This run uses the ASAP7 PDK with modified .lib files. The gates' delay, capacitance and power values were changed, so the results differ from those of the original ASAP7. The other PDK files (.lef, .gds, wire RC) are unchanged.

$ cat config.mk
export PLATFORM = asap7
export DESIGN_NAME = dp_mem_responder_flat
export DESIGN_NICKNAME = d
export VERILOG_FILES = /design/src/rtl/dp_mem_responder_if.sv /design/src/rtl/dp_mem_responder.sv /design/src/flat_wrapper.sv
export SDC_FILE = /design/constraint.sdc
export NUM_CORES = 1
export LEC_CHECK = 0
export BUFFER_PORTS_ARGS = -buffer_cell BUFx2_ASAP7_75t_R
export CORE_UTILIZATION = 46
export CORNER = WC
export CTS_BUF_LIST = BUFx4_ASAP7_75t_R
export DETAILED_ROUTE_END_ITERATION = 10
export PLACE_DENSITY = 0.77
export SKIP_CTS_REPAIR_TIMING = 1
export SKIP_LAST_GASP = 1
export SYNTH_ARGS = -nofsm -noshare
export SYNTH_HDL_FRONTEND = slang
export SYNTH_SLANG_ARGS = --single-unit
export TNS_END_PERCENT = 30
export WC_NLDM_LIB_FILES = /design/modified/asap7sc7p5t_AO_RVT_SS_nldm_211120.lib /design/modified/asap7sc7p5t_INVBUF_RVT_SS_nldm_220122.lib /design/modified/asap7sc7p5t_OA_RVT_SS_nldm_211120.lib /design/modified/asap7sc7p5t_SIMPLE_RVT_SS_nldm_211120.lib /design/modified/asap7sc7p5t_SEQ_RVT_SS_nldm_220123.lib
$ cat constraint.sdc
# times in ps, capacitances in fF
create_clock -name CLK -period 821 [get_ports CLK]
set_clock_uncertainty 10 [all_clocks]
set_input_delay 164.2 -clock CLK [delete_from_list [all_inputs] [get_ports CLK]]
set_output_delay 164.2 -clock CLK [all_outputs]
set_load 1 [all_outputs]
$ cat src/rtl/dp_mem_responder_if.sv
// Datapath-to-cache bus plus the RAM-model side, bundled for dp_mem_responder.
// The slave modport is the responder; the master modport is the environment
// (datapath driving requests and the RAM model answering them).
interface dp_mem_responder_if;
    // Datapath side
    logic        imemREN;
    logic [31:0] imemaddr;
    logic        dmemREN;
    logic        dmemWEN;
    logic [31:0] dmemaddr;
    logic [31:0] dmemstore;
    logic        halt;
    logic        ihit;
    logic [31:0] imemload;
    logic        dhit;
    logic [31:0] dmemload;
    // RAM side
    logic        ramREN;
    logic        ramWEN;
    logic [31:0] ramaddr;
    logic [31:0] ramstore;
    logic [31:0] ramload;
    logic [1:0]  ramstate;
    // Status
    logic        timeout;

    modport slave (
        input  imemREN, imemaddr, dmemREN, dmemWEN, dmemaddr, dmemstore, halt,
        input  ramload, ramstate,
        output ihit, imemload, dhit, dmemload,
        output ramREN, ramWEN, ramaddr, ramstore, timeout
    );

    modport master (
        output imemREN, imemaddr, dmemREN, dmemWEN, dmemaddr, dmemstore, halt,
        output ramload, ramstate,
        input  ihit, imemload, dhit, dmemload,
        input  ramREN, ramWEN, ramaddr, ramstore, timeout
    );
endinterface

$ cat src/rtl/dp_mem_responder.sv
// Cache stand-in: arbitrates instruction fetches and data accesses onto a
// single-port RAM model and returns one-cycle ihit/dhit pulses. Data has
// strict priority, every completion is followed by a one-cycle bubble, and a
// sticky watchdog flags accesses that wait too long for ACCESS.
module dp_mem_responder #(
    parameter int TIMEOUT_CYCLES = 64,
    parameter int CNT_W          = 8
) (
    input  logic               CLK,
    input  logic               nRST,
    dp_mem_responder_if.slave  bus
);

    typedef enum logic [1:0] {
        ST_IDLE = 2'd0,
        ST_IREQ = 2'd1,
        ST_DREQ = 2'd2
    } state_t;

    localparam logic [1:0]       RAM_ACCESS = 2'd2;
    localparam logic [CNT_W-1:0] CNT_MAX    = {CNT_W{1'b1}};
    localparam logic [CNT_W-1:0] CNT_ONE    = {{(CNT_W-1){1'b0}}, 1'b1};
    localparam logic [CNT_W-1:0] CNT_TO     = CNT_W'(TIMEOUT_CYCLES);

    state_t             r_state;
    logic               r_kind;      // 1 = write, 0 = read (data access only)
    logic               r_ihit;
    logic               r_dhit;
    logic [31:0]        r_imemload;
    logic [31:0]        r_dmemload;
    logic               r_ramren;
    logic               r_ramwen;
    logic [31:0]        r_ramaddr;
    logic [31:0]        r_ramstore;
    logic [CNT_W-1:0]   r_cnt;
    logic               r_timeout;

    logic               w_access;
    logic               w_dreq;
    logic [CNT_W-1:0]   w_cnt_inc;

    // Decode RAM handshake, pending data request and saturating counter increment.
    always_comb begin
        w_access  = (bus.ramstate == RAM_ACCESS);
        w_dreq    = bus.dmemREN | bus.dmemWEN;
        w_cnt_inc = r_cnt;
        if (r_cnt != CNT_MAX) begin
            w_cnt_inc = r_cnt + CNT_ONE;
        end else begin
            w_cnt_inc = CNT_MAX;
        end
    end

    // Arbitration FSM with registered RAM controls, hit pulses and watchdog.
    always_ff @(posedge CLK or negedge nRST) begin
        if (!nRST) begin
            r_state    <= ST_IDLE;
            r_kind     <= 1'b0;
            r_ihit     <= 1'b0;
            r_dhit     <= 1'b0;
            r_imemload <= 32'h0000_0000;
            r_dmemload <= 32'h0000_0000;
            r_ramren   <= 1'b0;
            r_ramwen   <= 1'b0;
            r_ramaddr  <= 32'h0000_0000;
            r_ramstore <= 32'h0000_0000;
            r_cnt      <= {CNT_W{1'b0}};
            r_timeout  <= 1'b0;
        end else begin
            // Hits are single-cycle pulses unless set again below.
            r_ihit <= 1'b0;
            r_dhit <= 1'b0;
            case (r_state)
                ST_IDLE: begin
                    r_cnt <= {CNT_W{1'b0}};
                    if (r_ihit | r_dhit) begin
                        // Bubble cycle: let the datapath move on before the next grant.
                        r_ramren <= 1'b0;
                        r_ramwen <= 1'b0;
                    end else if (w_dreq) begin
                        r_state    <= ST_DREQ;
                        r_ramaddr  <= bus.dmemaddr;
                        r_ramstore <= bus.dmemstore;
                        r_kind     <= bus.dmemWEN;
                        r_ramwen   <= bus.dmemWEN;
                        r_ramren   <= ~bus.dmemWEN;
                    end else if (bus.imemREN & ~bus.halt) begin
                        r_state   <= ST_IREQ;
                        r_ramaddr <= bus.imemaddr;
                        r_ramren  <= 1'b1;
                        r_ramwen  <= 1'b0;
                    end else begin
                        r_ramren <= 1'b0;
                        r_ramwen <= 1'b0;
                    end
                end
                ST_IREQ: begin
                    if (!bus.imemREN) begin
                        // Requester withdrew: abandon, any ACCESS this edge is ignored.
                        r_state  <= ST_IDLE;
                        r_ramren <= 1'b0;
                        r_ramwen <= 1'b0;
                        r_cnt    <= {CNT_W{1'b0}};
                    end else if (w_access) begin
                        r_imemload <= bus.ramload;
                        r_ihit     <= 1'b1;
                        r_state    <= ST_IDLE;
                        r_ramren   <= 1'b0;
                        r_ramwen   <= 1'b0;
                        r_cnt      <= {CNT_W{1'b0}};
                    end else begin
                        // FREE/BUSY/ERROR: keep asking, count the wait.
                        r_cnt <= w_cnt_inc;
                        if (w_cnt_inc == CNT_TO) begin
                            r_timeout <= 1'b1;
                        end
                    end
                end
                ST_DREQ: begin
                    if (!w_dreq) begin
                        r_state  <= ST_IDLE;
                        r_ramren <= 1'b0;
                        r_ramwen <= 1'b0;
                        r_cnt    <= {CNT_W{1'b0}};
                    end else if (w_access) begin
                        if (!r_kind) begin
                            r_dmemload <= bus.ramload;
                        end
                        r_dhit   <= 1'b1;
                        r_state  <= ST_IDLE;
                        r_ramren <= 1'b0;
                        r_ramwen <= 1'b0;
                        r_cnt    <= {CNT_W{1'b0}};
                    end else begin
                        r_cnt <= w_cnt_inc;
                        if (w_cnt_inc == CNT_TO) begin
                            r_timeout <= 1'b1;
                        end
                    end
                end
                default: begin
                    r_state  <= ST_IDLE;
                    r_ramren <= 1'b0;
                    r_ramwen <= 1'b0;
                    r_cnt    <= {CNT_W{1'b0}};
                end
            endcase
        end
    end

    assign bus.ihit     = r_ihit;
    assign bus.imemload = r_imemload;
    assign bus.dhit     = r_dhit;
    assign bus.dmemload = r_dmemload;
    assign bus.ramREN   = r_ramren;
    assign bus.ramWEN   = r_ramwen;
    assign bus.ramaddr  = r_ramaddr;
    assign bus.ramstore = r_ramstore;
    assign bus.timeout  = r_timeout;

endmodule
$ cat src/flat_wrapper.sv
// flat-port wrapper written by rule: the top's interface ports become plain ports
module dp_mem_responder_flat 
#(
    parameter int TIMEOUT_CYCLES = 64,
    parameter int CNT_W          = 8
)
  (CLK, nRST, bus_imemREN, bus_imemaddr, bus_dmemREN, bus_dmemWEN, bus_dmemaddr, bus_dmemstore, bus_halt, bus_ramload, bus_ramstate, bus_ihit, bus_imemload, bus_dhit, bus_dmemload, bus_ramREN, bus_ramWEN, bus_ramaddr, bus_ramstore, bus_timeout);
  dp_mem_responder_if bus_i ();
  input  logic CLK;
  input  logic nRST;
  input wire logic [$bits(bus_i.imemREN)-1:0] bus_imemREN;
  input wire logic [$bits(bus_i.imemaddr)-1:0] bus_imemaddr;
  input wire logic [$bits(bus_i.dmemREN)-1:0] bus_dmemREN;
  input wire logic [$bits(bus_i.dmemWEN)-1:0] bus_dmemWEN;
  input wire logic [$bits(bus_i.dmemaddr)-1:0] bus_dmemaddr;
  input wire logic [$bits(bus_i.dmemstore)-1:0] bus_dmemstore;
  input wire logic [$bits(bus_i.halt)-1:0] bus_halt;
  input wire logic [$bits(bus_i.ramload)-1:0] bus_ramload;
  input wire logic [$bits(bus_i.ramstate)-1:0] bus_ramstate;
  output wire logic [$bits(bus_i.ihit)-1:0] bus_ihit;
  output wire logic [$bits(bus_i.imemload)-1:0] bus_imemload;
  output wire logic [$bits(bus_i.dhit)-1:0] bus_dhit;
  output wire logic [$bits(bus_i.dmemload)-1:0] bus_dmemload;
  output wire logic [$bits(bus_i.ramREN)-1:0] bus_ramREN;
  output wire logic [$bits(bus_i.ramWEN)-1:0] bus_ramWEN;
  output wire logic [$bits(bus_i.ramaddr)-1:0] bus_ramaddr;
  output wire logic [$bits(bus_i.ramstore)-1:0] bus_ramstore;
  output wire logic [$bits(bus_i.timeout)-1:0] bus_timeout;
  assign bus_i.imemREN = bus_imemREN;
  assign bus_i.imemaddr = bus_imemaddr;
  assign bus_i.dmemREN = bus_dmemREN;
  assign bus_i.dmemWEN = bus_dmemWEN;
  assign bus_i.dmemaddr = bus_dmemaddr;
  assign bus_i.dmemstore = bus_dmemstore;
  assign bus_i.halt = bus_halt;
  assign bus_i.ramload = bus_ramload;
  assign bus_i.ramstate = bus_ramstate;
  assign bus_ihit = bus_i.ihit;
  assign bus_imemload = bus_i.imemload;
  assign bus_dhit = bus_i.dhit;
  assign bus_dmemload = bus_i.dmemload;
  assign bus_ramREN = bus_i.ramREN;
  assign bus_ramWEN = bus_i.ramWEN;
  assign bus_ramaddr = bus_i.ramaddr;
  assign bus_ramstore = bus_i.ramstore;
  assign bus_timeout = bus_i.timeout;
  dp_mem_responder #(.TIMEOUT_CYCLES(TIMEOUT_CYCLES), .CNT_W(CNT_W)) u_core (.CLK(CLK), .nRST(nRST), .bus(bus_i));
endmodule
$ cat asap7_excerpts/config.mk
# From asap7/config.mk (excerpt)
# The design's config.mk overrides what is set with ?=.
export DONT_USE_CELLS          = *x1p*_ASAP7* *xp*_ASAP7*
export DONT_USE_CELLS          += SDF* ICG*
export MIN_ROUTING_LAYER       ?= M2
export MIN_CLK_ROUTING_LAYER   ?= M4
export MAX_ROUTING_LAYER       ?= M7
$ cat asap7_excerpts/tech.lef
# From asap7/lef/asap7_tech_1x_201209.lef (excerpt)
LAYER M2
  TYPE ROUTING ;
  DIRECTION HORIZONTAL ;
  WIDTH 0.018 ;
  PITCH 0.045 0.036 ;
END M2
LAYER M3
  TYPE ROUTING ;
  DIRECTION VERTICAL ;
  PITCH 0.036 ;
  WIDTH 0.018 ;
END M3
LAYER M4
  TYPE ROUTING ;
  DIRECTION HORIZONTAL ;
  PITCH 0.048 ;
  WIDTH 0.024 ;
END M4
LAYER M5
  TYPE ROUTING ;
  DIRECTION VERTICAL ;
  PITCH 0.048 ;
  WIDTH 0.024 ;
END M5
LAYER M6
  TYPE ROUTING ;
  DIRECTION HORIZONTAL ;
  PITCH 0.064 ;
  WIDTH 0.032 ;
END M6
LAYER M7
  TYPE ROUTING ;
  DIRECTION VERTICAL ;
  PITCH 0.064 ;
  WIDTH 0.032 ;
  TYPE ROUTING ;
  DIRECTION VERTICAL ;
END M7
# From asap7/lef/asap7sc7p5t_28_R_1x_220121a.lef (excerpt)
SITE asap7sc7p5t
  CLASS CORE ;
  SIZE 0.054 BY 0.270 ;
END asap7sc7p5t
$ cat asap7_excerpts/setRC.tcl
# From asap7/setRC.tcl (excerpt)
# kohm/um and fF/um, for estimates until the routed wires are extracted.
set_layer_rc -layer M2 -resistance 4.62311E-02 -capacitance 1.84542E-01
set_layer_rc -layer M3 -resistance 3.63251E-02 -capacitance 1.53955E-01
set_layer_rc -layer M4 -resistance 2.03083E-02 -capacitance 1.89434E-01
set_layer_rc -layer M5 -resistance 1.93005E-02 -capacitance 1.71593E-01
set_layer_rc -layer M6 -resistance 1.18619E-02 -capacitance 1.76146E-01
set_layer_rc -layer M7 -resistance 1.25311E-02 -capacitance 1.47030E-01
set_wire_rc -signal -resistance 3.23151E-02 -capacitance 1.73323E-01
set_wire_rc -clock -resistance 5.13971E-02 -capacitance 1.44549E-01
$ cat asap7_excerpts/modified/cells.lib
/* modified .lib (not the original values) */
/* Excerpt of the modified library that the flow read. Cells: for some kinds of gate, the type with
   the most instances after synthesis of run 1. It also covers part of the worst setup path after
   layout of run 1. Some of that path's arcs have their delay table, with only the index points near
   the path's slews and loads. Where several tables fit an arc's edges, the slowest sets its delay;
   tables that set no delay on this path are left out. The other tables are samples, cut to their
   first index points. Units and nominal conditions, the same in each file, are given once.
   Everything else is left out. */
/* /design/modified/asap7sc7p5t_AO_RVT_SS_nldm_211120.lib (modified) */
library (asap7sc7p5t_AO_RVT_SS_nldm_211120) {
  delay_model : table_lookup;
  capacitive_load_unit (1,ff);
  leakage_power_unit : "1pW";
  time_unit : "1ps";
  voltage_unit : "1V";
  input_threshold_pct_fall : 50;
  input_threshold_pct_rise : 50;
  nom_voltage : 0.63;
  output_threshold_pct_fall : 50;
  output_threshold_pct_rise : 50;
  slew_lower_threshold_pct_fall : 10;
  slew_lower_threshold_pct_rise : 10;
  slew_upper_threshold_pct_fall : 90;
  slew_upper_threshold_pct_rise : 90;
  lu_table_template (delay_template_7x7_x1) {
    variable_1 : input_net_transition;
    variable_2 : total_output_net_capacitance;
  }
  power_lut_template (power_template_7x7_x1) {
    variable_1 : input_transition_time;
    variable_2 : total_output_net_capacitance;
  }
  cell (AO21x1_ASAP7_75t_R) {
    area : 0.08748;
    leakage_power () {
      value : 1898.73;
    }
    pin (Y) {
      direction : output;
      function : "(A1 * A2) + (B)";
      timing () {
        related_pin : "A1";
        timing_sense : positive_unate;
        timing_type : combinational;
        cell_rise (delay_template_7x7_x1) {
          index_1 ("5, 10");
          index_2 ("0.72, 1.44, 2.88");
          values ( \
            "23.3039, 28.2628, 37.399", \
            "24.4964, 29.4583, 38.5932" \
          );
        }
      }
      internal_power () {
        related_pin : "B";
        when : "(!A1 * !A2)";
        rise_power (power_template_7x7_x1) {
          index_1 ("5, 10");
          index_2 ("0.72, 1.44, 2.88");
          values ( \
            "0.0726593, 0.0750429, 0.0768645", \
            "0.0705546, 0.0730304, 0.0750241" \
          );
        }
      }
    }
    pin (A1) {
      direction : input;
      capacitance : 0.699728;
    }
    pin (A2) {
      direction : input;
      capacitance : 0.718423;
    }
    pin (B) {
      direction : input;
      capacitance : 0.719632;
    }
  }
}
/* /design/modified/asap7sc7p5t_INVBUF_RVT_SS_nldm_220122.lib (modified) */
library (asap7sc7p5t_INVBUF_RVT_SS_nldm_211120) {
  lu_table_template (delay_template_7x7_x1) {
    variable_1 : input_net_transition;
    variable_2 : total_output_net_capacitance;
  }
  cell (BUFx10_ASAP7_75t_R) {
    area : 0.20412;
    pin (Y) {
      direction : output;
      function : "A";
      timing () {
        related_pin : "A";
        timing_sense : positive_unate;
        timing_type : combinational;
        cell_fall (delay_template_7x7_x1) {
          index_1 ("40, 80");
          index_2 ("46.08, 92.16");
          values ( \
            "98.6859, 131.755", \
            "117.296, 150.431" \
          );
        }
      }
    }
    pin (A) {
      direction : input;
      capacitance : 1.4831;
    }
  }
  cell (BUFx2_ASAP7_75t_R) {
    area : 0.0729;
    leakage_power () {
      value : 2696.84;
    }
    pin (Y) {
      direction : output;
      function : "A";
    }
    pin (A) {
      direction : input;
      capacitance : 0.66858;
    }
  }
  cell (INVx1_ASAP7_75t_R) {
    area : 0.04374;
    leakage_power () {
      value : 530.369;
    }
    pin (Y) {
      direction : output;
      function : "!A";
      timing () {
        related_pin : "A";
        timing_sense : negative_unate;
        timing_type : combinational;
        cell_rise (delay_template_7x7_x1) {
          index_1 ("5, 10, 20");
          index_2 ("0.72, 1.44, 2.88");
          values ( \
            "13.0162, 19.1565, 31.2811", \
            "15.3342, 21.5169, 33.6553", \
            "19.9251, 26.2377, 38.4034" \
          );
        }
      }
    }
    pin (A) {
      direction : input;
      capacitance : 0.792909;
    }
  }
}
/* /design/modified/asap7sc7p5t_OA_RVT_SS_nldm_211120.lib (modified) */
library (asap7sc7p5t_OA_RVT_SS_nldm_211120) {
  lu_table_template (delay_template_7x7_x1) {
    variable_1 : input_net_transition;
    variable_2 : total_output_net_capacitance;
  }
  power_lut_template (power_template_7x7_x1) {
    variable_1 : input_transition_time;
    variable_2 : total_output_net_capacitance;
  }
  cell (OA21x2_ASAP7_75t_R) {
    area : 0.10206;
    leakage_power () {
      value : 3044.73;
    }
    pin (Y) {
      direction : output;
      function : "(A1 * B) + (A2 * B)";
      timing () {
        related_pin : "B";
        timing_sense : positive_unate;
        timing_type : combinational;
        when : "(A1 * !A2)";
        cell_rise (delay_template_7x7_x1) {
          index_1 ("20, 40, 80, 160");
          index_2 ("1.44, 2.88");
          values ( \
            "44.7523, 52.1104", \
            "51.0381, 58.3919", \
            "61.5208, 69.089", \
            "76.7848, 84.6988" \
          );
        }
      }
      internal_power () {
        related_pin : "B";
        when : "(!A1 * A2)";
        rise_power (power_template_7x7_x1) {
          index_1 ("5, 10");
          index_2 ("1.44, 2.88");
          values ( \
            "0.119759, 0.12502", \
            "0.118083, 0.123159" \
          );
        }
      }
    }
    pin (A1) {
      direction : input;
      capacitance : 0.518135;
    }
    pin (A2) {
      direction : input;
      capacitance : 0.548353;
    }
    pin (B) {
      direction : input;
      capacitance : 0.536924;
    }
  }
  cell (OAI21x1_ASAP7_75t_R) {
    area : 0.11664;
    pin (Y) {
      direction : output;
      function : "(!A1 * !A2) + (!B)";
      timing () {
        related_pin : "B";
        timing_sense : negative_unate;
        timing_type : combinational;
        when : "(!A1 * A2)";
        cell_fall (delay_template_7x7_x1) {
          index_1 ("40, 80, 160");
          index_2 ("0.72, 1.44, 2.88");
          values ( \
            "26.9753, 32.5079, 41.8059", \
            "35.4141, 43.1099, 55.5147", \
            "47.1494, 57.4027, 74.2337" \
          );
        }
      }
    }
    pin (A1) {
      direction : input;
      capacitance : 1.03852;
    }
    pin (A2) {
      direction : input;
      capacitance : 0.883111;
    }
    pin (B) {
      direction : input;
      capacitance : 1.17924;
    }
  }
}
/* /design/modified/asap7sc7p5t_SIMPLE_RVT_SS_nldm_211120.lib (modified) */
library (asap7sc7p5t_SIMPLE_RVT_SS_nldm_211120) {
  lu_table_template (delay_template_7x7_x1) {
    variable_1 : input_net_transition;
    variable_2 : total_output_net_capacitance;
  }
  cell (AND2x2_ASAP7_75t_R) {
    area : 0.08748;
    leakage_power () {
      value : 1716.43;
    }
    pin (Y) {
      direction : output;
      function : "(A * B)";
      timing () {
        related_pin : "A";
        timing_sense : positive_unate;
        timing_type : combinational;
        cell_rise (delay_template_7x7_x1) {
          index_1 ("5, 10");
          index_2 ("1.44, 2.88, 5.76");
          values ( \
            "28.8982, 34.6926, 44.8984", \
            "30.3545, 36.146, 46.3589" \
          );
        }
      }
    }
    pin (A) {
      direction : input;
      capacitance : 0.434071;
    }
    pin (B) {
      direction : input;
      capacitance : 0.475676;
    }
  }
  cell (NAND2x1_ASAP7_75t_R) {
    area : 0.08748;
    leakage_power () {
      value : 1213.68;
    }
    pin (Y) {
      direction : output;
      function : "(!A) + (!B)";
      timing () {
        related_pin : "B";
        timing_sense : negative_unate;
        timing_type : combinational;
        cell_rise (delay_template_7x7_x1) {
          index_1 ("80, 160, 320");
          index_2 ("0.72, 1.44");
          values ( \
            "33.5427, 42.8503", \
            "44.9864, 57.8525", \
            "61.5803, 78.459" \
          );
        }
      }
    }
    pin (A) {
      direction : input;
      capacitance : 1.22087;
    }
    pin (B) {
      direction : input;
      capacitance : 1.22027;
    }
  }
  cell (NOR2x1_ASAP7_75t_R) {
    area : 0.08748;
    leakage_power () {
      value : 987.347;
    }
    pin (Y) {
      direction : output;
      function : "(!A * !B)";
      timing () {
        related_pin : "A";
        timing_sense : negative_unate;
        timing_type : combinational;
        cell_rise (delay_template_7x7_x1) {
          index_1 ("5, 10, 20");
          index_2 ("0.72, 1.44");
          values ( \
            "16.8731, 22.4997", \
            "18.8479, 24.5163", \
            "22.2667, 27.9774" \
          );
        }
      }
    }
    pin (A) {
      direction : input;
      capacitance : 1.02482;
    }
    pin (B) {
      direction : input;
      capacitance : 1.04166;
    }
  }
  cell (OR3x1_ASAP7_75t_R) {
    area : 0.08748;
    leakage_power () {
      value : 1898.75;
    }
    pin (Y) {
      direction : output;
      function : "(A) + (B) + (C)";
    }
    pin (A) {
      direction : input;
      capacitance : 0.565654;
    }
    pin (B) {
      direction : input;
      capacitance : 0.52623;
    }
    pin (C) {
      direction : input;
      capacitance : 0.526767;
    }
  }
  cell (OR5x1_ASAP7_75t_R) {
    area : 0.11664;
    pin (Y) {
      direction : output;
      function : "(A) + (B) + (C) + (D) + (E)";
      timing () {
        related_pin : "E";
        timing_sense : positive_unate;
        timing_type : combinational;
        cell_fall (delay_template_7x7_x1) {
          index_1 ("20, 40, 80");
          index_2 ("0.72, 1.44, 2.88");
          values ( \
            "100.987, 110.689, 126", \
            "105.211, 114.908, 130.26", \
            "112.303, 121.962, 137.251" \
          );
        }
      }
    }
    pin (A) {
      direction : input;
      capacitance : 0.49755;
    }
    pin (B) {
      direction : input;
      capacitance : 0.447781;
    }
    pin (C) {
      direction : input;
      capacitance : 0.44619;
    }
    pin (D) {
      direction : input;
      capacitance : 0.447508;
    }
    pin (E) {
      direction : input;
      capacitance : 0.48582;
    }
  }
  cell (TIEHIx1_ASAP7_75t_R) {
    area : 0.04374;
    leakage_power () {
      value : 1.62507;
    }
    pin (H) {
      direction : output;
      function : "1";
    }
  }
  cell (XOR2x2_ASAP7_75t_R) {
    area : 0.16038;
    leakage_power () {
      value : 4048.58;
    }
    pin (Y) {
      direction : output;
      function : "(A * !B) + (!A * B)";
      timing () {
        related_pin : "A";
        timing_sense : positive_unate;
        timing_type : combinational;
        when : "!B";
        cell_rise (delay_template_7x7_x1) {
          index_1 ("5, 10");
          index_2 ("1.44, 2.88");
          values ( \
            "46.6511, 55.2738", \
            "48.7081, 57.3124" \
          );
        }
      }
    }
    pin (A) {
      direction : input;
      capacitance : 0.855728;
    }
    pin (B) {
      direction : input;
      capacitance : 0.910168;
    }
  }
}
/* /design/modified/asap7sc7p5t_SEQ_RVT_SS_nldm_220123.lib (modified) */
library (asap7sc7p5t_SEQ_RVT_SS_nldm_220123) {
  lu_table_template (delay_template_7x7) {
    variable_1 : input_net_transition;
    variable_2 : total_output_net_capacitance;
  }
  power_lut_template (passive_power_template_7x1) {
    variable_1 : input_transition_time;
  }
  cell (DFFASRHQNx1_ASAP7_75t_R) {
    area : 0.37908;
    leakage_power () {
      value : 5325.84;
    }
    pin (QN) {
      direction : output;
      function : "IQN";
      timing () {
        related_pin : "CLK";
        timing_sense : non_unate;
        timing_type : rising_edge;
        cell_rise (delay_template_7x7) {
          index_1 ("40, 80");
          index_2 ("5.76, 11.52");
          values ( \
            "101.521, 131.439", \
            "109.916, 139.826" \
          );
        }
      }
    }
    pin (CLK) {
      direction : input;
      capacitance : 0.598895;
      internal_power () {
        when : "(!D * !RESETN * !SETN * !QN)";
        rise_power (passive_power_template_7x1) {
          index_1 ("5, 10");
          values ( \
            "0.146465, 0.14538" \
          );
        }
      }
    }
    pin (D) {
      direction : input;
      capacitance : 0.728379;
    }
    pin (RESETN) {
      direction : input;
      capacitance : 0.971554;
    }
    pin (SETN) {
      direction : input;
      capacitance : 1.41645;
    }
    ff (IQN,IQNN) {
      clear : "!SETN";
      clocked_on : "CLK";
      next_state : "!D";
      preset : "!RESETN";
    }
  }
}
(results with the modified .lib)
After elaboration in Yosys (flattened, before gate mapping):

Cells that the tools add are included.

* register bits: 144
* output and inout bits: 133
* logic and storage cells: 75
* input port bits: 136

* $add $sub $neg: 1
* bitwise operators: 7
* equality and inequality tests: 9
* reduce and logical (&&, ||, !) cells: 9
* muxes and demuxes: 37

Operators with widths (number)
* two-way mux 32 bit: 2
* two-way mux 8 bit: 4
* two-way mux 1 bit: 20
* case mux 8 bit (2 select lines): 1
* two-way mux 2 bit: 6
* AND reduction 3 bit: 4
* adder 8 x 1 -> 8 bit (second input constant): 1
* == test 8 x 7 -> 1 bit (second input constant): 1
* inequality test 8 bit (second input constant): 1
* case mux 1 bit (3 select lines): 2
* case mux 2 bit (3 select lines): 1
* == test 2 bit (second input constant): 2
* inequality test 2 bit (second input constant): 2
* NOT 1 bit: 4
* AND reduction 4 bit: 1
* nonzero test 2 bit: 2
* inequality test 3 x 1 -> 1 bit (second input constant): 1
* == test 2 x 1 -> 1 bit (second input constant): 1
* logical NOT 2 bit: 1
* inequality test 2 x 1 -> 1 bit (second input constant): 1
* bitwise OR 1 bit: 2
* case mux 1 bit (2 select lines): 1
* AND reduction 2 bit: 1
* AND 1 bit: 1

Longest topological paths before layout:

Gate-level depths: netlist of run 1.

* depth in word-level cells: 7
* depth in mapped cells: 7
* depth with buffers taken out: 4

Least setup slack after synthesis of run 1:

No wires, ideal clock.

* kind: input to register
* start: input bus_ramstate[1]
* end: register u_core.r_imemload[10], in the netlist u_core.bus.imemload[10]
* setup slack: 260.3 ps
* data required time: 783.7 ps
* arrival: 523.4 ps
* cell stages on the path: 5
* library setup time: 27.3 ps
* buffers on the path: 1
* cell sequence: INVx1 OR5x1 INVx1 BUFx3 AO21x1

* cells in the longest elaborated chain, start to end: 2

Ends and longest elaborated chain
* start, declared: RTL line flat_wrapper.sv:19 `input wire logic [$bits(bus_i.ramstate)-1:0] bus_ramstate;`
* == test 2 bit: RTL line dp_mem_responder.sv:44 `w_access = (bus.ramstate == RAM_ACCESS);`
* AND reduction 3 bit (no line)
* end signal, assigned: RTL line dp_mem_responder.sv:105 `r_imemload <= bus.ramload;`
* end, declared: RTL line dp_mem_responder.sv:29 `logic [31:0] r_imemload;`

Every way passes these cells.
A chain may end at the register's enable or synchronous reset.

Worst setup path after layout of run 1:

* start: register u_core.r_state[0]
* end: register u_core.r_dmemload[18], in the netlist u_core.bus.dmemload[18]

* cells in the longest elaborated chain, start to end: 2

Ends and longest elaborated chain
* start, declared: RTL line dp_mem_responder.sv:25 `state_t r_state;`
* start signal, assigned: RTL line dp_mem_responder.sv:57 `r_state <= ST_IDLE;`
* start signal, assigned: RTL line dp_mem_responder.sv:81 `r_state <= ST_DREQ;`
* start signal, assigned: RTL line dp_mem_responder.sv:88 `r_state <= ST_IREQ;`
* == test 2 bit: RTL line dp_mem_responder.sv:73 `case (r_state)`
* AND reduction 4 bit (no line)
* end signal, assigned: RTL line dp_mem_responder.sv:127 `r_dmemload <= bus.ramload;`
* end, declared: RTL line dp_mem_responder.sv:30 `logic [31:0] r_dmemload;`

Every way passes these cells.

Use of the excerpt's cells after synthesis of run 1:

Instances and area
* DFFASRHQNx1: number 144, area of all instances 54.588 sq um
* INVx1: number 143, area of all instances 6.255 sq um
* AO21x1: number 134, area of all instances 11.722 sq um
* OA21x2: number 69, area of all instances 7.042 sq um
* AND2x2: number 65, area of all instances 5.686 sq um
* NAND2x1: number 40, area of all instances 3.499 sq um
* BUFx2: number 36, area of all instances 2.624 sq um
* NOR2x1: number 7, area of all instances 0.612 sq um
* OR3x1: number 4, area of all instances 0.350 sq um
* OAI21x1: number 3, area of all instances 0.350 sq um
* OR5x1: number 2, area of all instances 0.233 sq um
* XOR2x2: number 1, area of all instances 0.160 sq um
* TIEHIx1: number 1, area of all instances 0.044 sq um
* types not in the excerpt (13): number 56, area of all instances 5.570 sq um
* all cells: number 705, area of all instances 98.736 sq um

Worst setup path after layout of run 1, arc by arc:

Loads are pin plus wire capacitance. Wire resistance can move a delay away from a plain table lookup.

* kind: register to register
* clock arrival at the launching flip-flop: 184.9 ps

Arcs
* DFFASRHQNx1: arc CLK->QN, edges rise->rise, wire delay to the input 0.0 ps, input transition 70.9 ps, fanout 7, load capacitance 6.53 fF, cell delay 111.4 ps
* OAI21x1: arc B->Y, edges rise->fall, wire delay to the input 1.4 ps, input transition 88.6 ps, fanout 3, load capacitance 2.83 fF, cell delay 57.0 ps
* OR5x1: arc E->Y, edges fall->fall, wire delay to the input 0.2 ps, input transition 64.0 ps, fanout 1, load capacitance 1.51 fF, cell delay 119.8 ps
* BUFx10: arc A->Y, edges fall->fall, wire delay to the input 0.1 ps, input transition 48.4 ps, fanout 64, load capacitance 66.48 fF, cell delay 95.9 ps
* NAND2x1: arc B->Y, edges fall->rise, wire delay to the input 41.6 ps, input transition 179.4 ps, fanout 1, load capacitance 0.91 fF, cell delay 50.4 ps
* OA21x2: arc B->Y, edges rise->rise, wire delay to the input 0.1 ps, input transition 58.7 ps, fanout 1, load capacitance 1.01 fF, cell delay 53.7 ps

* arrival: 716.6 ps
* data required time: 968.3 ps
* setup slack: 251.6 ps

(results with the modified .lib)
==> flow_summary.json, run 1 <==
{
  "outcome": "complete, no violations",
  "hpwl_um": 1670,
  "wl_per_cell_um": 1.82,
  "gr-total-overflow": 0,
  "use_m2": 0.222,
  "p_per_area_mw_per_mm2": 4010,
  "final_util": 0.630,
  "cts_tree": "built",
  "core_area_um2": 209,
  "drc": 0,
  "vias_per_cell": 6.14,
  "multiInputGateArea_um2": 34.2,
  "critical_path_class": "register to register",
  "finalCritPeriodShare": 0.694,
  "cts_buffer_depth": 2,
  "setup_tns_ps": 0,
  "yosys.area_share.xor_xnor": 0.00162,
  "yosysTopAreaCell": "DFFASRHQNx1",
  "yosysTopAreaCellShare": 0.553,
  "top_usage_layer": "M2",
  "initial_core_util": 0.473,
  "place.gp.congestion": 0.547,
  "yosysUniqueCellTypes": 26,
  "dr_total_vias": 7697,
  "leakagePower_nw": 1520,
  "cp.required_ps": 968,
  "cp_cell_sequence": "OAI21x1 -> OR5x1 -> BUFx10 -> NAND2x1 -> OA21x2",
  "netlist_area_um2": 98.7,
  "path_max_fanout": 64,
  "cpMaxStageDelayCell": "OR5x1",
  "grt_pass1_vias": 7118,
  "clk_pin_slew_ps": 72,
  "hold_viol": 0,
  "cts_sinks": 144,
  "numCtsBuffers": 17,
  "fill_cells": 1165,
  "syn_to_final_growth_pct": 33.2,
  "drive_above_1_share": 0.424,
  "maxSlewHeadroom": 0.128,
  "io_buffers": 268,
  "rows": 53,
  "worstMarginPinSlew_ps": 279,
  "rsz0062_at_grt": "no",
  "ys_top_cells_by_area": "DFFASRHQNx1 55%, AO21x1 12%, OA21x2 7.1%",
  "ant_nets": 0,
  "h-tree-depth": 4,
  "m4_usage": 0.0488,
  "setup-violations-final": 0,
  "synth_comb_area_leader": "compound AO/OA/AOI/OAI gates",
  "finalMaxSlewViolations": 0,
  "hold_start": "bus_dmemstore[3]",
  "grtUsagem3": 0.180,
  "synth_most_common_cell": "DFFASRHQNx1",
  "synth_fa_ha_area_frac": 0,
  "setup.worst_path.end_class": "register",
  "grt_max_degree": 73,
  "ys.flop_type": "DFFASRHQNx1",
  "antenna_cells": 0,
  "drt_iter0_drc": 240,
  "netlist_top_cells_count": "144 x DFFASRHQNx1, 143 x INVx1, 134 x AO21x1",
  "cp-start-kind": "register",
  "synth-async-reset-ratio": 1.00,
  "cpPeakStageDelay_ps": 120,
  "synth_area_per_cell_um2": 0.140,
  "crit_path_start": "u_core.r_state[0]$_DFFE_PN0P_",
  "nNetsFinal": 1271,
  "clk_latency_ps": 187,
  "synthCells": 705,
  "grt_pass1_wl_um": 3580,
  "fp.dieArea_um2": 277,
  "die_w_um": 16.7,
  "synth_warnings": 1,
  "fmax_mhz": 1760,
  "grt_usage": 0.0994,
  "die_h_um": 16.7,
  "drt_pass1_iterations": 4,
  "arrival_ps": 717,
  "ir_drop_mv": 1.42,
  "period_minus_slack_ps": 569,
  "synth-seq-area-share": 0.553,
  "worstHoldPathType": "input port to register",
  "yosys.area_share.simple": 0.142,
  "seq_area_um2": 54.6,
  "synth_seq_cells": 144,
  "io_pins": 269,
  "reg2reg_from": "u_core.r_state[0]$_DFFE_PN0P_",
  "maxCapViolCount": 0,
  "clockRootBuffer": "BUFx4",
  "power_mw": 0.528,
  "synth_compound_area_frac": 0.202,
  "drt-total-wl_um": 2290
}
## kinds of logic (layout without fill, tap and decap cells)
group           Yosys count  count (layout)
xor+xnor                  1               1
simple gates            159             159
compound gates          213             213
flops                   144             144
other cells               1             144
buf+inv                 187             487
## cells in the final DEF (no fill, tap or decap), types with 2 or more instances in the layout
cell type / synthesis / routed
BUFx2: 36 / 301
DFFASRHQNx1: 144 / 144
TIEHIx1: 1 / 144
INVx1: 143 / 142
AO21x1: 134 / 133
OA21x2: 69 / 69
AND2x2: 65 / 65
NAND2x1: 40 / 40
AND3x1: 36 / 36
BUFx4: 0 / 17
NOR2x1: 7 / 7
OR3x1: 4 / 4
BUFx3: 3 / 4
OAI21x1: 3 / 3
OA211x2: 3 / 3
INVx3: 0 / 3
INVx6: 0 / 3
INVx4: 0 / 3
BUFx5: 0 / 3
OR4x1: 2 / 2
OR5x1: 2 / 2
OR2x2: 2 / 2
INVx8: 0 / 2
INVx5: 0 / 2
BUFx10: 0 / 2
## cell type report
cell class | instances | area share
clock buffer | 17 | 0.0132
clock inverter | 15 | 0.0151
inverter | 143 | 0.0478
multi-input combinational | 373 | 0.260
sequential | 144 | 0.415
tap | 106 | 0.0235
tie | 144 | 0.0479
timing repair buffer | 312 | 0.178
## power by group
part / switching (mW) / internal (mW)
Clock: 0.0881 / 0.0257
Combinational: 0.125 / 0.100
Sequential: 0.0310 / 0.156
## per-stage QoR
step                      setup WS [ps]  cell area (um2)  hold slack [ps]  std cells
after global placement              164              125             84.0       1190
after CTS                           260              129           -0.927       1222
after detailed placement            152              125             83.9       1190
final                               252              132             20.3       1254
after global routing                239              132             4.23       1254
after floorplan                     260              105             79.9        848
## registers in the layout, summed over array words and instances, names as in the netlist
name,count
u_core.bus.ramstore,32
u_core.r_cnt,8
u_core.bus.imemload,32
u_core.bus.ramWEN,1
u_core.r_state,2
u_core.bus.dhit,1
u_core.bus.ramREN,1
u_core.bus.timeout,1
u_core.bus.ihit,1
u_core.r_kind,1
u_core.bus.dmemload,32
u_core.bus.ramaddr,32
## critical path: cells and delay by family (launching register included)
kind                   cells  cell delay (ps)
DFF                        1              111
and+or+nand+nor            2              170
buffers and inverters      1               96
AOI/OAI and AO/OA          2              111
## routing by layer
layer	wire length [um]	vias up	part of all wire
M4	281	163	0.12
M1	-	2926	-
M5	148	0	0.065
M3	1050	553	0.46
M6	0	0	0
M7	0	-	0
M2	805	4055	0.35
## final timing paths
path                            slack [ps]  cells past startpoint                                   to
max in group asynchronous              504                      2  u_core.bus.ramstore[24]$_DFFE_PN0P_
worst max-delay path                   252                      5  u_core.bus.dmemload[18]$_DFFE_PN0P_
worst max register to register         252                      5  u_core.bus.dmemload[18]$_DFFE_PN0P_
min in group asynchronous               22                      1   u_core.bus.imemload[3]$_DFFE_PN0P_
worst min register to register          83                      2            u_core.r_cnt[3]$_DFF_PN0_
worst min-delay path                    20                      3   u_core.bus.ramstore[3]$_DFFE_PN0P_
Note: power is estimated with default switching activity, not from simulation.
==> run 2, diff against run 1 <==
--- a/config.mk
+++ b/config.mk
@@ -10,7 +10,7 @@
 export CORNER = WC
 export CTS_BUF_LIST = BUFx4_ASAP7_75t_R
 export DETAILED_ROUTE_END_ITERATION = 10
-export PLACE_DENSITY = 0.77
+export PLACE_DENSITY = 0.79
 export SKIP_CTS_REPAIR_TIMING = 1
 export SKIP_LAST_GASP = 1
 export SYNTH_ARGS = -nofsm -noshare
==> constraint.sdc (replaced) <==
# times in ps, capacitances in fF
create_clock -name CLK -period 500 [get_ports CLK]
set_clock_uncertainty 10 [all_clocks]
set_input_delay 100 -clock CLK [delete_from_list [all_inputs] [get_ports CLK]]
set_output_delay 100 -clock CLK [all_outputs]
set_load 1 [all_outputs]
(results with the modified .lib)
==> run 2 against run 1 <==
  * The flow now finishes with violations (negative setup slack)
  * Power rose by 70%
  * Largest cell class unchanged
  * Clock power up 66%
  * Design area increased by 12%
  * Utilization is 7.3 points higher
  * Worst setup slack lost 270 ps
  * Worst hold slack got worse by 7.5 ps
  * Critical endpoint is now u_core.bus.dmemload[11]$_DFFE_PN0P_
  * Routed wire length rose by 15%
==> flow_summary.json, run 2 (synthesized netlist as in run 1, its figures left out) <==
{
  "outcome": "finished, violations left",
  "violations": "negative setup slack",
  "maxSlewHeadroom": 0.483,
  "grt_pass1_vias": 7215,
  "critical_path_class": "register to register",
  "r2r_cells": 5,
  "seq_area_um2": 54.6,
  "io_buffers": 268,
  "whs_ps": 12.8,
  "arrival_ps": 662,
  "vias_per_cell": 6.14,
  "final_common_cell": "BUFx2",
  "clk_pin_slew_ps": 70,
  "p_clk_frac": 0.211,
  "wl_per_cell_um": 1.84,
  "maxCapViolCount": 0,
  "finalMaxSlewViolations": 0,
  "grt_usage": 0.0985,
  "hold_start": "bus_dmemaddr[0]",
  "path_max_fanout": 16,
  "dpl_cell_area_um2": 128,
  "min_path_cells": 4,
  "period_minus_slack_ps": 515,
  "grt_max_degree": 65,
  "core_area_um2": 209,
  "numCtsBuffers": 17,
  "antenna_cells": 0,
  "cts_tree": "built",
  "gr-total-overflow": 0,
  "r2r-end": "u_core.bus.dmemload[11]$_DFFE_PN0P_",
  "fmax_mhz": 1940,
  "hold_viol": 0,
  "hpwl_um": 1750,
  "setup_ws_ps": -14.7,
  "rsz0062_at_grt": "yes",
  "ant_nets": 0,
  "m4_length_um": 335,
  "io_pins": 269,
  "p_int_mw": 0.476,
  "worstMarginPinSlew_ps": 165,
  "initial_core_util": 0.473,
  "cp-start-kind": "register",
  "highest_layer": "M5",
  "reg2reg_slack_ps": -15,
  "cp.required_ps": 647,
  "swShare": 0.467,
  "worstHoldPathType": "input port to register",
  "h-tree-depth": 4,
  "ir_drop_mv": 2.33,
  "multiInputGateArea_um2": 34.2,
  "grt_pass1_wl_um": 3530,
  "drt-total-wl_um": 2640,
  "stdcell_area_um2": 147,
  "sequentialPowerShare": 0.345,
  "cts_buffer_depth": 2,
  "clk_latency_ps": 185,
  "finalCritPeriodShare": 1.03,
  "drc": 0,
  "setup.worst_path.end_class": "register",
  "place.gp.congestion": 0.571,
  "m2_length_um": 843,
  "m3_length_um": 1320,
  "p_comb_frac": 0.445,
  "dr_total_vias": 8822,
  "syn_to_final_growth_pct": 48.6,
  "fp.dieArea_um2": 277,
  "power_mw": 0.896,
  "p_per_area_mw_per_mm2": 6110,
  "drt_pass1_iterations": 4,
  "leakagePower_nw": 1860,
  "reg2reg_from": "u_core.r_state[0]$_DFFE_PN0P_",
  "setup-violations-final": 31,
  "rows": 53,
  "nNetsFinal": 1454,
  "p_sw_mw": 0.418,
  "holdPathEnd": "u_core.bus.ramaddr[0]$_DFFE_PN0P_",
  "die_h_um": 16.7,
  "cts_sinks": 144,
  "drive_above_1_share": 0.504,
  "die_w_um": 16.7,
  "final_cell_mix": "471 x BUFx2, 144 x DFFASRHQNx1, 144 x TIEHIx1",
  "drt_iter0_drc": 150,
  "clockRootBuffer": "BUFx4",
  "fill_cells": 997
}
run 2: cell count changes in the layout (fill, tap and decap cells not counted), sizes merged:
cell	previous run	this run
INV	156	155
CKINVDC	2	3
BUF	329	512
run 2: power groups by stage:
stage               clock network [mW]  logic (mW)  registers (mW)
finish                           0.189       0.398           0.309
global route                     0.198       0.419           0.313
CTS                              0.190       0.377           0.308
detailed placement                   0       0.376           0.313
global placement                     0       0.371           0.312
floorplan                            0       0.251           0.308
run 2: worst max path at each step:
stage	startpoint	depth (start not counted)	to	slack (ps)
2_1_floorplan	bus_ramstate[1]	5	u_core.bus.imemload[10]$_DFFE_PN0P_	4
6_report	u_core.r_state[0]$_DFFE_PN0P_	5	u_core.bus.dmemload[11]$_DFFE_PN0P_	-15
3_5_place_dp	bus_dmemWEN	6	u_core.bus.dmemload[11]$_DFFE_PN0P_	-39
5_1_grt	u_core.r_state[0]$_DFFE_PN0P_	5	u_core.bus.dmemload[18]$_DFFE_PN0P_	-18
3_3_place_gp	bus_dmemWEN	6	u_core.bus.dmemload[6]$_DFFE_PN0P_	-35
4_1_cts	u_core.r_state[0]$_DFFE_PN0P_	5	u_core.bus.ramaddr[29]$_DFFE_PN0P_	-4
run 2: layout make-up:
class,count,share of cell area
clock buffers,17,0.0118
clock inverters,15,0.0149
inverters,143,0.0428
multi-input cells,373,0.233
flip-flops and latches,144,0.372
well taps,106,0.0211
tie cells,144,0.0429
repair buffers,495,0.261
run 2: critical path, stage by stage (launching register included):
cell	delay, ps
DFFASRHQNx1	93
OAI21x1	36
OR5x2	157
BUFx24	103
NAND2x1	29
OA21x2	47
run 2: through the flow:
stage | utilization | setup TNS (ps) | setup WS, ps | cells
finish | 0.703 | -197 | -14.7 | 1437
global route | 0.703 | -489 | -18.5 | 1437
CTS | 0.633 | -7.72 | -4.28 | 1244
detailed placement | 0.614 | -1724 | -38.8 | 1212
global placement | 0.614 | -1519 | -35.2 | 1212
floorplan | - | 0 | 3.54 | 848
run 2: layer usage:
layer / vias to the layer above / global-route usage
M7: - / 0
M6: 0 / 0
M5: 0 / 0.0444
M4: 158 / 0.0453
M3: 732 / 0.186
M2: 4640 / 0.212
M1: 3292 / -
==> run 3, diff against run 2 <==
--- a/config.mk
+++ b/config.mk
@@ -6,11 +6,11 @@
 export NUM_CORES = 1
 export LEC_CHECK = 0
 export BUFFER_PORTS_ARGS = -buffer_cell BUFx2_ASAP7_75t_R
-export CORE_UTILIZATION = 46
+export CORE_UTILIZATION = 48
 export CORNER = WC
 export CTS_BUF_LIST = BUFx4_ASAP7_75t_R
 export DETAILED_ROUTE_END_ITERATION = 10
-export PLACE_DENSITY = 0.79
+export PLACE_DENSITY_LB_ADDON = 0.05
 export SKIP_CTS_REPAIR_TIMING = 1
 export SKIP_LAST_GASP = 1
 export SYNTH_ARGS = -nofsm -noshare
(results with the modified .lib)
==> run 3 against run 2 <==
  * The run now ends clean
  * Worst hold slack got worse by 0.97 ps
  * Global-route usage grew 0.96 points
  * Register-to-register slack improved by 15 ps
  * Combinational power decreased by 2%
  * Critical path type unchanged
  * Highest routed layer unchanged
==> flow_summary.json, run 3 (synthesized netlist as in run 1, its figures left out) <==
{
  "rows": 52,
  "wl_per_cell_um": 1.78,
  "drt_pass1_iterations": 4,
  "maxCapViolCount": 0,
  "finalCritPeriodShare": 0.999,
  "syn_to_final_growth_pct": 45.7,
  "worstMarginPinSlew_ps": 165,
  "r2r_cells": 5,
  "p_per_area_mw_per_mm2": 6040,
  "io_buffers": 268,
  "drt-total-wl_um": 2530,
  "arrival_ps": 649,
  "drive_above_1_share": 0.497,
  "cp.required_ps": 649,
  "seq_area_um2": 54.6,
  "dr_total_vias": 8586,
  "gr-total-overflow": 0,
  "place_ws_ps": -37.6,
  "p_clk_frac": 0.196,
  "initial_core_util": 0.491,
  "clk_latency_ps": 183,
  "cts_buffer_depth": 2,
  "power_mw": 0.869,
  "cp-start-kind": "register",
  "grt_pass1_vias": 7397,
  "finalMaxSlewViolations": 0,
  "holdPathEnd": "u_core.bus.ramaddr[12]$_DFFE_PN0P_",
  "cpPeakStageDelay_ps": 134,
  "critPathTopFamily": "simple AND/OR/NAND/NOR gates",
  "h-tree-depth": 4,
  "critPathBufInv": 1,
  "drt_iter0_drc": 212,
  "p_sw_mw": 0.396,
  "fp.dieArea_um2": 267,
  "setup-violations-final": 0,
  "multiInputGateArea_um2": 34.2,
  "fill_cells": 1114,
  "setup.worst_path.end_class": "register",
  "p_int_mw": 0.472,
  "io_pins": 269,
  "place.gp.congestion": 0.564,
  "final_cell_mix": "458 x BUFx2, 144 x DFFASRHQNx1, 144 x TIEHIx1",
  "die_w_um": 16.3,
  "antenna_cells": 0,
  "min_path_cells": 4,
  "setup_tns_ps": 0,
  "hold_viol": 0,
  "fmax_mhz": 2000,
  "rsz0062_at_grt": "yes",
  "path_max_fanout": 36,
  "grt_usage": 0.108,
  "grt_max_degree": 50,
  "clockRootBuffer": "BUFx4",
  "swShare": 0.455,
  "hpwl_um": 1780,
  "nNetsFinal": 1438,
  "cts_tree": "built",
  "vias_per_cell": 6.05,
  "clk_pin_slew_ps": 64,
  "outcome": "complete, no violations",
  "r2r-end": "u_core.bus.dmemload[20]$_DFFE_PN0P_",
  "sequentialPowerShare": 0.355,
  "leakagePower_nw": 1790,
  "p_comb_frac": 0.449,
  "drc": 0,
  "final_util": 0.716,
  "cp_cell_sequence": "OAI21x1 -> OR5x1 -> BUFx10 -> NAND2x1 -> OA21x2",
  "worstHoldPathType": "input port to register",
  "ir_drop_mv": 2.41,
  "hold_start": "bus_dmemaddr[12]",
  "critical_path_class": "register to register",
  "setup_ws_ps": 0.617,
  "cpMaxStageDelayCell": "OR5x1",
  "die_h_um": 16.3,
  "reg2reg_slack_ps": 0.6,
  "cts_sinks": 144,
  "numCtsBuffers": 17,
  "core_area_um2": 201,
  "final_common_cell": "BUFx2",
  "period_minus_slack_ps": 499,
  "reg2reg_from": "u_core.r_state[0]$_DFFE_PN0P_",
  "grt_pass1_wl_um": 3670,
  "ant_nets": 0,
  "maxSlewHeadroom": 0.485,
  "whs_ps": 11.8
}
## run 3: changes by cell type in the layout (fill, tap and decap cells not counted), moves of 2 or more
cell | before | now
BUFx16f | 2 | 0
BUFx2 | 471 | 458
BUFx3 | 6 | 4
BUFx4 | 17 | 19
CKINVDCx5p33 | 2 | 0
INVx2 | 0 | 2
INVx6 | 3 | 1
## run 3: per-stage QoR
stage	cell area, um2	instances
2_1_floorplan	105	848
3_3_place_gp	128	1207
3_5_place_dp	128	1207
4_1_cts	131	1239
5_1_grt	144	1419
6_report	144	1419
## run 3: area by class of cell
cell class | count | area share
clock buffers | 19 | 0.0135
clock inverters | 13 | 0.00760
inverters | 143 | 0.0437
multi-input cells | 373 | 0.237
flip-flops and latches | 144 | 0.379
well taps | 104 | 0.0211
tie cells | 144 | 0.0438
repair buffers | 479 | 0.254
## run 3: worst register-to-register path, stage by stage, from the launching register on
cell and delay, ps:
DFFASRHQNx1 93, OAI21x1 36, OR5x1 134, BUFx10 102, NAND2x1 53, OA21x2 48
## run 3: power by group through the flow
stage	logic (mW)	clock network, mW	registers, mW
floorplan	0.251	0	0.308
global placement	0.371	0	0.313
detailed placement	0.374	0	0.313
CTS	0.375	0.172	0.308
global route	0.413	0.181	0.313
finish	0.391	0.171	0.308
## run 3: how the worst max path moves through the flow
| stage | depth (start not counted) | slack (ps) | end | start |
|---|---|---|---|---|
| floorplan | 5 | 4 | u_core.bus.imemload[10]$_DFFE_PN0P_ | bus_ramstate[1] |
| global placement | 6 | -33 | u_core.bus.dmemload[14]$_DFFE_PN0P_ | bus_dmemREN |
| detailed placement | 6 | -38 | u_core.bus.dmemload[14]$_DFFE_PN0P_ | bus_dmemREN |
| CTS | 5 | 9 | u_core.bus.dmemload[20]$_DFFE_PN0P_ | u_core.r_state[0]$_DFFE_PN0P_ |
| global route | 5 | -4 | u_core.bus.dmemload[17]$_DFFE_PN0P_ | u_core.r_state[0]$_DFFE_PN0P_ |
| finish | 5 | 0.6 | u_core.bus.dmemload[20]$_DFFE_PN0P_ | u_core.r_state[0]$_DFFE_PN0P_ |
## run 3: metal layers
layer | global-route usage | wire length, um | vias up
M2 | 0.237 | 839 | 4470
M3 | 0.199 | 1210 | 685
M1 | - | - | 3260
M7 | 0 | 0 | -
M5 | 0.0455 | 140 | 0
M6 | 0 | 0 | 0
M4 | 0.0545 | 339 | 171
